`src/rtl/rc4_prga_engine.sv`:
```
// rc4_prga_engine: RC4 PRGA/decrypt engine driving S-box RAM, encrypted ROM and decrypted RAM.
// Optional PLAINTEXT_CHECK_EN aborts on the first byte outside 'a'..'z' or space (key-search early abort).
module rc4_prga_engine #(
    parameter int DATA_W  = 8,
    parameter int MSG_LEN = 32,
    parameter int RD_LAT  = 2,
    parameter int MSG_AW  = 5
) (
    input  logic              clk,
    input  logic              reset_n,
    input  logic              start_i,
    output logic              busy_o,
    output logic              done_o,
    output logic [DATA_W-1:0] s_addr_o,
    output logic [DATA_W-1:0] s_wdata_o,
    output logic              s_wen_o,
    input  logic [DATA_W-1:0] s_rdata_i,
    output logic [MSG_AW-1:0] enc_addr_o,
    input  logic [DATA_W-1:0] enc_rdata_i,
    output logic [MSG_AW-1:0] dec_addr_o,
    output logic [DATA_W-1:0] dec_wdata_o,
    output logic              dec_wen_o,
    output logic              valid_o
);
    localparam int CW = $clog2(RD_LAT + 1);

    typedef enum logic [3:0] {IDLE, INC_I, RD_SI, RD_SJ, WR_SI, WR_SJ, RD_F, RD_ENC, WR_DEC, DONE} state_t;

    state_t            state_q, state_d;
    logic [CW-1:0]     cnt_q, cnt_d;
    logic [DATA_W-1:0] i_q, i_d, j_q, j_d, si_q, si_d, sj_q, sj_d, f_q, f_d;
    logic [MSG_AW-1:0] k_q, k_d, enc_addr_q, enc_addr_d, dec_addr_q, dec_addr_d;
    logic [DATA_W-1:0] s_addr_q, s_addr_d, s_wdata_q, s_wdata_d, dec_wdata_q, dec_wdata_d;
    logic              busy_q, busy_d, done_q, done_d, valid_q, valid_d;
    logic              s_wen_q, s_wen_d, dec_wen_q, dec_wen_d;
    logic              ok, hit, hit1;

    always_comb begin
`ifdef PLAINTEXT_CHECK_EN
        ok = (dec_wdata_q >= DATA_W'(8'h61) && dec_wdata_q <= DATA_W'(8'h7A)) || dec_wdata_q == DATA_W'(8'h20);
`else
        ok = 1'b1;
`endif
        // RD_SJ and RD_F spend their first cycle forming the address, so they sample one cycle later
        hit  = cnt_q == CW'(RD_LAT - 1);
        hit1 = cnt_q == CW'(RD_LAT);
        state_d     = state_q;
        i_d         = i_q;
        j_d         = j_q;
        k_d         = k_q;
        si_d        = si_q;
        sj_d        = sj_q;
        f_d         = f_q;
        s_addr_d    = s_addr_q;
        s_wdata_d   = s_wdata_q;
        s_wen_d     = 1'b0;
        enc_addr_d  = enc_addr_q;
        dec_addr_d  = dec_addr_q;
        dec_wdata_d = dec_wdata_q;
        dec_wen_d   = 1'b0;
        busy_d      = busy_q;
        done_d      = 1'b0;
        valid_d     = valid_q;
        case (state_q)
            IDLE: if (start_i) begin
                i_d     = '0;
                j_d     = '0;
                k_d     = '0;
                valid_d = 1'b0;
                busy_d  = 1'b1;
                state_d = INC_I;
            end
            INC_I: begin
                i_d      = i_q + 1'b1;
                s_addr_d = i_q + 1'b1;
                state_d  = RD_SI;
            end
            RD_SI: if (hit) begin
                si_d    = s_rdata_i;
                state_d = RD_SJ;
            end
            RD_SJ: begin
                if (cnt_q == '0) begin
                    j_d      = j_q + si_q;
                    s_addr_d = j_q + si_q;
                end
                if (hit1) begin
                    sj_d      = s_rdata_i;
                    s_addr_d  = i_q;
                    s_wdata_d = s_rdata_i;
                    s_wen_d   = 1'b1;
                    state_d   = WR_SI;
                end
            end
            WR_SI: begin
                s_addr_d  = j_q;
                s_wdata_d = si_q;
                s_wen_d   = 1'b1;
                state_d   = WR_SJ;
            end
            WR_SJ: state_d = RD_F;
            RD_F: begin
                if (cnt_q == '0) s_addr_d = si_q + sj_q;
                if (hit1) begin
                    f_d        = s_rdata_i;
                    enc_addr_d = k_q;
                    state_d    = RD_ENC;
                end
            end
            RD_ENC: if (hit) begin
                dec_addr_d  = k_q;
                dec_wdata_d = f_q ^ enc_rdata_i;
                dec_wen_d   = 1'b1;
                state_d     = WR_DEC;
            end
            WR_DEC: if (k_q == MSG_AW'(MSG_LEN - 1) || !ok) begin
                busy_d  = 1'b0;
                done_d  = 1'b1;
                valid_d = ok;
                state_d = DONE;
            end else begin
                k_d     = k_q + 1'b1;
                state_d = INC_I;
            end
            DONE: state_d = IDLE;
            default: state_d = IDLE;
        endcase
        cnt_d = (state_d != state_q) ? '0 : cnt_q + 1'b1;
    end

    always_ff @(posedge clk) begin
        if (!reset_n) begin
            state_q     <= IDLE;
            cnt_q       <= '0;
            i_q         <= '0;
            j_q         <= '0;
            k_q         <= '0;
            si_q        <= '0;
            sj_q        <= '0;
            f_q         <= '0;
            s_addr_q    <= '0;
            s_wdata_q   <= '0;
            s_wen_q     <= 1'b0;
            enc_addr_q  <= '0;
            dec_addr_q  <= '0;
            dec_wdata_q <= '0;
            dec_wen_q   <= 1'b0;
            busy_q      <= 1'b0;
            done_q      <= 1'b0;
            valid_q     <= 1'b0;
        end else begin
            state_q     <= state_d;
            cnt_q       <= cnt_d;
            i_q         <= i_d;
            j_q         <= j_d;
            k_q         <= k_d;
            si_q        <= si_d;
            sj_q        <= sj_d;
            f_q         <= f_d;
            s_addr_q    <= s_addr_d;
            s_wdata_q   <= s_wdata_d;
            s_wen_q     <= s_wen_d;
            enc_addr_q  <= enc_addr_d;
            dec_addr_q  <= dec_addr_d;
            dec_wdata_q <= dec_wdata_d;
            dec_wen_q   <= dec_wen_d;
            busy_q      <= busy_d;
            done_q      <= done_d;
            valid_q     <= valid_d;
        end
    end

    assign busy_o      = busy_q;
    assign done_o      = done_q;
    assign valid_o     = valid_q;
    assign s_addr_o    = s_addr_q;
    assign s_wdata_o   = s_wdata_q;
    assign s_wen_o     = s_wen_q;
    assign enc_addr_o  = enc_addr_q;
    assign dec_addr_o  = dec_addr_q;
    assign dec_wdata_o = dec_wdata_q;
    assign dec_wen_o   = dec_wen_q;
endmodule

```
`config.mk`:
```
export PLATFORM = ihp-sg13g2
export DESIGN_NAME = rc4_prga_engine
export DESIGN_NICKNAME = d
export VERILOG_FILES = /design/src/rtl/rc4_prga_engine.sv
export SDC_FILE = /design/constraint.sdc
export NUM_CORES = 1
export LEC_CHECK = 0
export BUFFER_PORTS_ARGS = -buffer_cell sg13g2_buf_4
export CAP_MARGIN = 0
export CORE_ASPECT_RATIO = 1.75
export CORE_MARGIN = 20
export CORE_UTILIZATION = 55
export CTS_CLUSTER_SIZE = 7
export DETAILED_ROUTE_END_ITERATION = 16
export PLACE_DENSITY_LB_ADDON = 0.25
export SLEW_MARGIN = 20
export SYNTH_ARGS = -nofsm -noshare
export SYNTH_HDL_FRONTEND = slang
export SYNTH_SLANG_ARGS = --single-unit
```
`constraint.sdc`:
```
create_clock -name clk -period 1.7 [get_ports clk]
set_input_delay 0.17 -clock clk [delete_from_list [all_inputs] [get_ports clk]]
set_output_delay 0.17 -clock clk [all_outputs]
set_load 0.02 [all_outputs]
```
Word level (Yosys, flattened, before mapping)
Cells that the tools add are included.

storage, ports and cells
  register bits after elaboration = 90
  input port bits = 19
  output and inout bits = 39
  word-level logic and storage cells = 93

cells by class
  multiplexer cells = 29
  equality and inequality tests = 19
  bitwise operators = 2
  add/sub/neg operators = 5
  reductions and logical operators = 20

operators by type and width
  operator             count
  $pmux 8 s2           3
  $mux 8               5
  $pmux 4 s9           1
  $pmux 8 s4           1
  $mux 4               6
  $add 8x8->8          2
  $eq 4x3->1 const B   4
  $reduce_and 2->1     8
  $ne 2x2->1 const B   6
  $reduce_and 3->1     4
  $mux 5               2
  $pmux 5 s2           1
  $add 8x1->8 const B  1
  $eq 4x2->1 const B   2
  $reduce_bool 2->1    4
  $xor 8x8->8          1
  $mux 1               7
  $pmux 1 s2           3
  $add 5x1->5 const B  1
  $eq 5x5->1 const B   1
  $eq 4x1->1 const B   1
  $eq 4x4->1 const B   1
  $logic_not 4->1      1
  $ne 4x4->1           1
  8 further kinds      8

Longest topological paths before layout
Gate-level depths: netlist (run 1).

  depth after elaboration = 5
  gate-level depth with buffers = 10
  gate-level depth less buffers = 7

Worst setup path after synthesis (run 1)
Ideal clock, no wire load.

  path kind = register to register
  start point = register si_q[0]
  end point = register s_addr_q[7], in the netlist s_addr_o[7]
  arrival = 1.146 ns
  setup time = 0.126 ns
  path slack = 0.428 ns
  path buffers = 1
  period minus slack after synthesis = 1.272 ns
  stages on the path, launching flop included = 9
  data required time = 1.574 ns
  path through = dfrbpq_1 > buf_16 > a22oi_1 > o21ai_1 > a221oi_1 > o21ai_1 > mux2_1 > o21ai_1 > nand3b_1

on the way
  cells in the longest elaborated chain, start to end = 4
  elaborated cells between the ends (all ways) = 6
  classes of those cells = add/sub (2); mux (4)

RTL lines
  element                 line  source
  from (decl)             31    logic [DATA_W-1:0] i_q, i_d, j_q, j_d, si_q, si_d, sj_q, sj_d, f_q, f_d;
  from (signal assigned)  157   si_q <= si_d;
  $add 8x8->8             85    s_addr_d = j_q + si_q;
  $mux 8                  83    if (cnt_q == '0) begin
  $mux 8                  87    if (hit1) begin
  $pmux 8 s4 (*)          64    case (state_q)
  to (signal assigned)    160   s_addr_q <= s_addr_d;
  to (decl)               33    logic [DATA_W-1:0] s_addr_q, s_addr_d, s_wdata_q, s_wdata_d, dec_wdata_q, dec_wdata_d;

Mark *: on every way between the ends. The rest lies on a longest branch, timed or not. The select of a mux whose other input is x is not followed.
A chain may end at the register's enable or synchronous reset.

Worst setup path after layout (run 1)
  start point = register si_q[1]
  end point = register j_q[6]

on the way
  cells in the longest elaborated chain, start to end = 3

RTL lines
  element               line  source
  $add 8x8->8           84    j_d = j_q + si_q;
  $mux 8                83
  $pmux 8 s2            64
  to (signal assigned)  155   j_q <= j_d;
  to (decl)             31

No other way between the ends. The select of a mux whose other input is x is not followed.

==> metrics.cfg, run 1 <==
[route]
finalWirelength_mm=21.2
viasPerCell=6.35
detail_route.iter0.violations=453
vias=5358
detail-route-antenna-nets=0
drc=0
dr.pass1.iters=4
wl_per_cell_um=25.1

[critical_path]
required_ns=1.88
worst_ep_arrival_time_ns=1.70
crit_fanout=8
r2r_cells=8
path_class=reg -> reg
cp-end-kind=flip-flop
cp-start-kind=flip-flop

[grt]
metal3_usage_pct=12.3
grt_pass1_wl_mm=33.2
use_metal2_pct=26.7
metal4_usage_pct=0.482
grt_max_degree=17
grt_pass1_vias=5045
grt.busiest_layer=Metal2
grt_usage_pct=9.46
overflow=0
grt_antenna_before_repair=0

[die]
core_mm2=0.0178
die_h_um=220
core.rowCount=46
nWellTaps=0
initial_core_util_pct=57.3
die_w_um=143
die-area_mm2=0.0314
io_pins=58

[yosys]
ys.flop_type=dfrbpq_1
yosys.cell_types.count=35
synth_top_area_share_pct=43.3
synth_top_area_cell=dfrbpq_1
synth_comb_area_leader=simple AND/OR/NAND/NOR gates
synthXorXnorAreaFrac_pct=4.99
synth_area_leaders=dfrbpq_1 43%, nor2_1 5.8%, o21ai_1 4.7%
yosysSeqAreaShare_pct=43.3
synth-simple-area-share_pct=24.8
muxShareOfSynthArea_pct=3.03
syn-cell-area_mm2=0.0102
yosysWarnings=1
ys_ff_latch=90
synth-compound-area-share_pct=16.8
syn-instance-count=681
avgSynthCellArea_um2=15.0

[clock_tree]
clk_pin_slew_ns=0.03
clock_latency_ns=0.30
cts_tree=built
clockBufferDepth=2
cts_inserted_buffers=17
clkSinkCount=90
h-tree-depth=4
root_buffer=buf_8
postCtsHoldBufs=0

[sta]
min_period_ns=1.52
drv_fanout=1
tns_ns=0
slew_headroom_pct=87.5
fin_skew_ns=0.00561
finalSetupViolCount=0
hold_violations=0
max_freq_ghz=0.656
rsz0062_at_grt=no
tightestPinTransition_ns=0.314
drv_slew=0
fin_crit_sh_pct=89.7

[finish]
seq_area_mm2=0.00441
final_util_pct=69.0
fin_nets=859
most-common-layout-cells=90 x dfrbpq_1, 90 x tiehi, 82 x nor2_1
filler_cell_count=890
antenna_cells=0
drive_above_1_share_pct=10.1
area_growth_pct=20.5
multi_input_area_mm2=0.00506

[status]
violations=fanout limit
status=finished, violations left

[pwr]
peakVddDrop_uv=5840
power_leakage_nw=411
pwr_density_cell_mw_per_mm2=438

[hold_path]
whs_path_depth=3
worstHoldPathType=in -> reg

[placement]
port_buffers=57
dp.final_hpwl_mm=16.9
gp_congestion=0.532

[job]
drv_cap=0

==> where the power goes <==
| group | total, mW | switching, mW | internal [mW] |
|---|---|---|---|
| combinational | 0.340 | 0.212 | 0.128 |
| clock | 2.09 | 0.668 | 1.42 |
| sequential | 2.94 | 0.0251 | 2.92 |
==> stage by stage <==
| stage | hold slack (ns) | std cells | power (mW) | worst slack [ns] | instance area, um2 |
|---|---|---|---|---|---|
| floorplan | 0.279 | 770 | 3.18 | 0.428 | 10800 |
| global placement | 0.302 | 820 | 3.29 | 0.248 | 11500 |
| detailed placement | 0.306 | 820 | 3.30 | 0.161 | 11500 |
| CTS | 0.0410 | 843 | 5.39 | 0.142 | 12300 |
| global route | 0.0454 | 844 | 5.53 | 0.0658 | 12300 |
| finish | 0.0571 | 844 | 5.37 | 0.176 | 12300 |
==> layer usage <==
layer	vias up	wire, um
Metal5	-	2
Metal4	2	1500
Metal1	2647	-
Metal3	246	7930
Metal2	2463	11700
==> registers in the layout, indices dropped and copies added (netlist names), 2 cells and up <==
| register | cells |
|---|---|
| dec_addr_o | 5 |
| k_q | 5 |
| sj_q | 8 |
| f_q | 8 |
| si_q | 8 |
| j_q | 8 |
| s_addr_o | 8 |
| enc_addr_o | 5 |
| state_q | 4 |
| s_wdata_o | 8 |
| dec_wdata_o | 8 |
| cnt_q | 2 |
| i_q | 8 |
==> worst paths after layout <==
path | from | to | slack (ns)
hold reg to reg | dec_addr_o[0] | dec_addr_o[0] | 0.31
setup reg to reg | si_q[1] | j_q[6] | 0.18
setup / recovery | si_q[1] | j_q[6] | 0.18
hold / removal | s_rdata_i[7] | f_q[7] | 0.06
==> synth_stat cells (20+ instances only) <==
library cell  number
xnor2_1           27
a21o_1            20
buf_2             25
and2_1            40
o21ai_1           53
nand3_1           36
a21oi_1           43
dfrbpq_1          90
a221oi_1          25
buf_1             36
nand2_1           47
nor2_1            82
==> kinds of logic after synthesis <==
| kind of cell | count (synthesis) |
|---|---|
| AO/OA/AOI/OAI | 161 |
| XOR/XNOR | 35 |
| buffers and inverters | 84 |
| flip-flops | 90 |
| multiplexers | 17 |
| other | 1 |
| AND/OR/NAND/NOR | 293 |
==> area by class of cell <==
cell class                 instances  share of cell area (%)
multi-input combinational        506                    41.2
timing repair buffer             119                    10.4
clock inverter                     6                   0.266
sequential                        90                    35.9
clock buffer                      17                    6.10
tie                               90                    5.32
inverter                          16                   0.710
==> what timing repair did <==
action	CTS	global route
setup endpoints to repair	0	3
resized for setup	0	1
setup buffers	0	1
==> worst max-delay path, stage by stage, from the launching register on <==
cell and delay (ns):
dfrbpq_1 0.22, buf_1 0.19, nor2_1 0.08, o21ai_1 0.11, a22oi_1 0.16, a221oi_1 0.30, a21oi_1 0.14, o21ai_1 0.12
a21oi_1 0.08
Power figures use the tool's default switching activity.
==> inputs of run 2 (changes only) <==
--- a/config.mk
+++ b/config.mk
@@ -5,6 +5,7 @@
 export SDC_FILE = /design/constraint.sdc
 export NUM_CORES = 1
 export LEC_CHECK = 0
+export ABC_AREA = 1
 export BUFFER_PORTS_ARGS = -buffer_cell sg13g2_buf_4
 export CAP_MARGIN = 0
 export CORE_ASPECT_RATIO = 1.75
@@ -12,7 +13,7 @@
 export CORE_UTILIZATION = 55
 export CTS_CLUSTER_SIZE = 7
 export DETAILED_ROUTE_END_ITERATION = 16
-export PLACE_DENSITY_LB_ADDON = 0.25
+export PLACE_DENSITY = 0.84
 export SLEW_MARGIN = 20
 export SYNTH_ARGS = -nofsm -noshare
 export SYNTH_HDL_FRONTEND = slang
==> run 2 against run 1 <==
  * The run still ends with fanout limit unresolved
  * Via count is 19% lower
  * Sequential share of layout area is 4.4 points higher
  * Area after synthesis is 13% lower
  * Combinational power is 7.4% lower
  * Count of clock-buffer cells in the layout stayed put
  * Sequential cell count stayed put
  * Routed wire length is 19% lower
  * Final cell count is 11% lower
  * Core utilization is 1.3 points higher
  * Final area is 11% lower
  * Worst hold slack better by 0.0025 ns
  * Critical endpoint is now s_addr_o[4]
==> metrics.cfg, run 2 <==
[clock_tree]
clockBufferDepth=2
cts_tree=built
h-tree-depth=4
clk_pin_slew_ns=0.03
root_buffer=buf_8
cts_inserted_buffers=17
clkSinkCount=90
postCtsSetupBuffers=0
post_cts_resized=0
postCtsHoldBufs=0
clock_latency_ns=0.29

[sta]
drv_slew=0
rsz0062_at_grt=no
tightestPinTransition_ns=0.402
drv_fanout=1
fin_crit_sh_pct=90.7
tns_ns=0
slew_headroom_pct=84.0
fin_skew_ns=0.00547
min_period_ns=1.54
finalSetupViolCount=0
hold_violations=0
max_freq_ghz=0.649

[yosys]
synth_area_leaders=dfrbpq_1 50%, a21oi_1 7.9%, nand2_1 6.2%
yosys.cell_types.count=32
netlist_top_cells_count=90 x dfrbpq_1, 77 x a21oi_1, 76 x nand2_1
avgSynthCellArea_um2=15.4
synth_top_area_share_pct=49.9
synth_top_area_cell=dfrbpq_1
yosysWarnings=1
syn-cell-area_mm2=0.00883
syn-instance-count=575
ys.flop_type=dfrbpq_1
ys_ff_latch=90
yosysMostFrequentCell=dfrbpq_1
yosysSeqAreaShare_pct=49.9

[pwr]
peakVddDrop_uv=6750
power_leakage_nw=365
pwr_density_cell_mw_per_mm2=488

[route]
dr.pass1.iters=5
drc=0
viasPerCell=5.78
vias=4314
wl_per_cell_um=23.1
finalWirelength_mm=17.2
detail_route.iter0.violations=271
detail-route-antenna-nets=0

[die]
io_pins=58
die_w_um=136
core.rowCount=43
die-area_mm2=0.0282
core_mm2=0.0155
nWellTaps=0
die_h_um=208
initial_core_util_pct=56.9

[finish]
final_util_pct=70.4
drive_above_1_share_pct=16.1
most-common-layout-cells=90 x dfrbpq_1, 90 x tiehi, 77 x a21oi_1
antenna_cells=0
fin_nets=762
area_growth_pct=23.7
final-instance-count-excl-fill=747
filler_cell_count=695

[grt]
grt_max_degree=17
grt_antenna_before_repair=0
overflow=0
grt_usage_pct=8.67
grt_pass1_vias=4026
grt_pass1_wl_mm=26.9

[critical_path]
cp_cell_sequence=nor2_2 > inv_1 > nor2_2 > inv_1 > nor2_1 > o21ai_1 > nand2_2 > inv_2 > buf_1 > nand2b_1 > a21oi_1 > a21oi_1
cp_slowest_cell=dfrbpq_1
cp-start-kind=flip-flop
required_ns=1.87
crit_buf_inv=4
cp_top_family=buffers and inverters
cp-end-kind=flip-flop
path_class=reg -> reg
critPathMaxStageDelay_ns=0.22
crit_fanout=8
worst_ep_arrival_time_ns=1.71

[status]
status=finished, violations left
violations=fanout limit

[placement]
place_inst=724
port_buffers=57
gp_congestion=0.474
dp.final_hpwl_mm=13.9

[hold_path]
worstHoldPathType=in -> reg

[job]
drv_cap=0

-- run 2: cell types whose count changed after synthesis, moves of 22 or more --
cell,change
and2_1,-37
inv_1,+45
nor2_1,-44
nand2_1,+29
buf_1,-25
a221oi_1,-22
a21oi_1,+34
-- run 2: worst paths after layout --
kind	start	to	slack [ns]	depth (start not counted)
worst max-delay path	state_q[3]	s_addr_o[4]	0.16	12
worst min-delay path	reset_n	si_q[2]	0.06	3
worst max register to register	state_q[3]	s_addr_o[4]	0.16	12
worst min register to register	cnt_q[0]	cnt_q[0]	0.29	1
-- run 2: report_power, final --
| group | internal, mW | total, mW | switching (mW) |
|---|---|---|---|
| Combinational | 0.111 | 0.315 | 0.203 |
| Sequential | 2.93 | 2.97 | 0.0356 |
| Clock | 1.42 | 2.05 | 0.635 |
| Total | 4.46 | 5.34 | 0.874 |
-- run 2: through the flow --
stage	hold slack [ns]	setup WS, ns	cell area (um2)	power [mW]
3_5_place_dp	0.281	0.218	10100	3.30
2_1_floorplan	0.244	0.490	9480	3.20
4_1_cts	0.0497	0.185	10900	5.36
6_report	0.0595	0.159	10900	5.34
5_1_grt	0.0543	0.0601	10900	5.48
3_3_place_gp	0.271	0.274	10100	3.29
-- run 2: area by class of cell --
class | count | area [um2] | area share, %
repair buffers | 93 | 1090 | 10.0
clock inverters | 6 | 32.7 | 0.299
tie cells | 90 | 653 | 5.98
flip-flops and latches | 90 | 4410 | 40.3
clock buffers | 17 | 749 | 6.86
inverters | 68 | 386 | 3.54
multi-input cells | 383 | 3610 | 33.0
-- run 2: worst reg2reg max path, stage by stage (launching register included) --
cell and delay [ns]:
dfrbpq_1 0.22, nor2_2 0.06, inv_1 0.09, nor2_2 0.06, inv_1 0.08, nor2_1 0.09
o21ai_1 0.15, nand2_2 0.09, inv_2 0.10, buf_1 0.20, nand2b_1 0.09, a21oi_1 0.11
a21oi_1 0.08
-- run 2: cells by family (layout without fill, tap and decap cells) --
group / Yosys count / after routing / synth area share [%]
AND/OR/NAND/NOR: 190 / 190 / 18.2
AO/OA/AOI/OAI: 158 / 158 / 16.9
buffers and inverters: 101 / 184 / 9.20
flip-flops: 90 / 90 / 49.9
XOR/XNOR: 35 / 35 / 5.75
other: 1 / 90 / 0.0822
-- run 2: metal layers --
layer | vias up | GRT usage (%) | wire (um)
Metal5 | - | 0 | 9
Metal4 | 2 | 0.847 | 1420
Metal3 | 210 | 10.3 | 5860
Metal2 | 1895 | 25.3 | 9940
Metal1 | 2207 | - | -
==> inputs of run 3 (changes only) <==
==> constraint.sdc (replaced) <==
create_clock -name clk -period 1.7 [get_ports clk]
set_input_delay 0.255 -clock clk [delete_from_list [all_inputs] [get_ports clk]]
set_output_delay 0.255 -clock clk [all_outputs]
set_load 0.02 [all_outputs]
==> run 3 against run 2 <==
  * The run still ends with fanout limit unresolved
  * Largest power group unchanged
  * Die area unchanged
  * Sequential cell count unchanged
  * Core utilization unchanged
==> metrics.cfg, run 3 (synthesis gave the netlist of run 2 again) <==
[pwr]
peakVddDrop_uv=7200
power_leakage_nw=360
p_int_mw=4.46
clkPwrFrac_pct=38.5
p_sw_uw=873
switching_share_pct=16.4
power.share.combinational_pct=5.9
pwr_density_cell_mw_per_mm2=488
seq_power_share_pct=55.6

[grt]
grt_antenna_before_repair=0
grt_usage_pct=8.92
grt_max_degree=17
overflow=0
grt_pass1_wl_mm=27.5
grt_pass1_vias=4145

[die]
core.rowCount=43
die-area_mm2=0.0282
initial_core_util_pct=56.9
core_mm2=0.0155
io_pins=58
die_h_um=208
die_w_um=136
nWellTaps=0

[sta]
tns_ns=0
tightestPinTransition_ns=0.372
drv_fanout=1
hold_violations=0
drv_slew=0
finalSetupViolCount=0
min_period_ns=1.47
fin_crit_sh_pct=86.4
fin_skew_ns=0.0149
max_freq_ghz=0.681
rsz0062_at_grt=no
slew_headroom_pct=85.2
hold_slack_ns=0.142

[clock_tree]
postCtsSetupBuffers=0
cts_tree=built
clkSinkCount=90
h-tree-depth=4
clk_pin_slew_ns=0.03
post_cts_resized=0
clock_latency_ns=0.30
root_buffer=buf_8
clockBufferDepth=2
cts_inserted_buffers=17
postCtsHoldBufs=0

[finish]
final_area_mm2=0.0109
antenna_cells=0
fin_nets=762
area_growth_pct=23.7
final_util_pct=70.4
most-common-layout-cells=90 x dfrbpq_1, 90 x tiehi, 77 x a21oi_1
final-instance-count-excl-fill=747
drive_above_1_share_pct=16.1

[route]
wl_per_cell_um=23.3
finalWirelength_mm=17.4
detail-route-antenna-nets=0
detail_route.iter0.violations=311
dr.pass1.iters=4
drc=0
vias=4323
viasPerCell=5.79

[status]
status=finished, violations left
violations=fanout limit

[critical_path]
cp-end-kind=flip-flop
required_ns=1.88
crit_fanout=8
r2r_cells=11
worst_ep_arrival_time_ns=1.65
path_class=reg -> reg
cp-start-kind=flip-flop
regToRegSetupSlack_ns=0.23

[placement]
port_buffers=57
gp_congestion=0.480
place_inst=724
dp.final_hpwl_mm=13.6
placed_area_mm2=0.0101

[hold_path]
worstHoldPathType=in -> reg
whs_path_depth=3

[job]
drv_cap=0

run 3: path summary, 6_finish.rpt:
check,start,to
worst min-delay path,reset_n,si_q[2]
worst max register to register,state_q[3],s_addr_o[2]
worst max-delay path,state_q[3],s_addr_o[2]
worst min register to register,cnt_q[0],cnt_q[0]
run 3: layout make-up:
type	instances	area, um2
fill	720	4600
clock inverter	6	32.7
inverter	68	386
sequential	90	4410
tie	90	653
multi-input combinational	383	3610
timing repair buffer	93	1090
clock buffer	17	749
run 3: power groups by stage:
stage | registers (mW) | clock network (mW) | logic [mW]
after global routing | 2.97 | 2.16 | 0.347
after CTS | 2.97 | 2.08 | 0.310
final | 2.97 | 2.05 | 0.315
after detailed placement | 2.99 | 0 | 0.306
after floorplan | 2.99 | 0 | 0.209
after global placement | 2.99 | 0 | 0.298
run 3: worst max-delay path: stages (launching register included):
cell      delay (ns)
dfrbpq_1        0.21
nor2_2          0.06
inv_1           0.09
nor2_2          0.05
inv_1           0.08
nor2_1          0.10
o21ai_1         0.14
nand2_2         0.08
inv_2           0.11
buf_1           0.18
nand4_1         0.14
nor2b_1         0.11
run 3: routing by layer:
metal | track usage (%) | vias to the layer above | wire length, um
Metal1 | - | 2203 | -
Metal2 | 26.0 | 1925 | 10100
Metal3 | 10.5 | 191 | 5920
Metal4 | 1.08 | 4 | 1350
Metal5 | 0 | - | 8
run 3: metrics by stage:
stage,setup WS [ns],power (mW)
2_1_floorplan,0.490,3.20
3_3_place_gp,0.306,3.29
3_5_place_dp,0.278,3.30
4_1_cts,0.260,5.36
5_1_grt,0.133,5.48
6_report,0.232,5.34
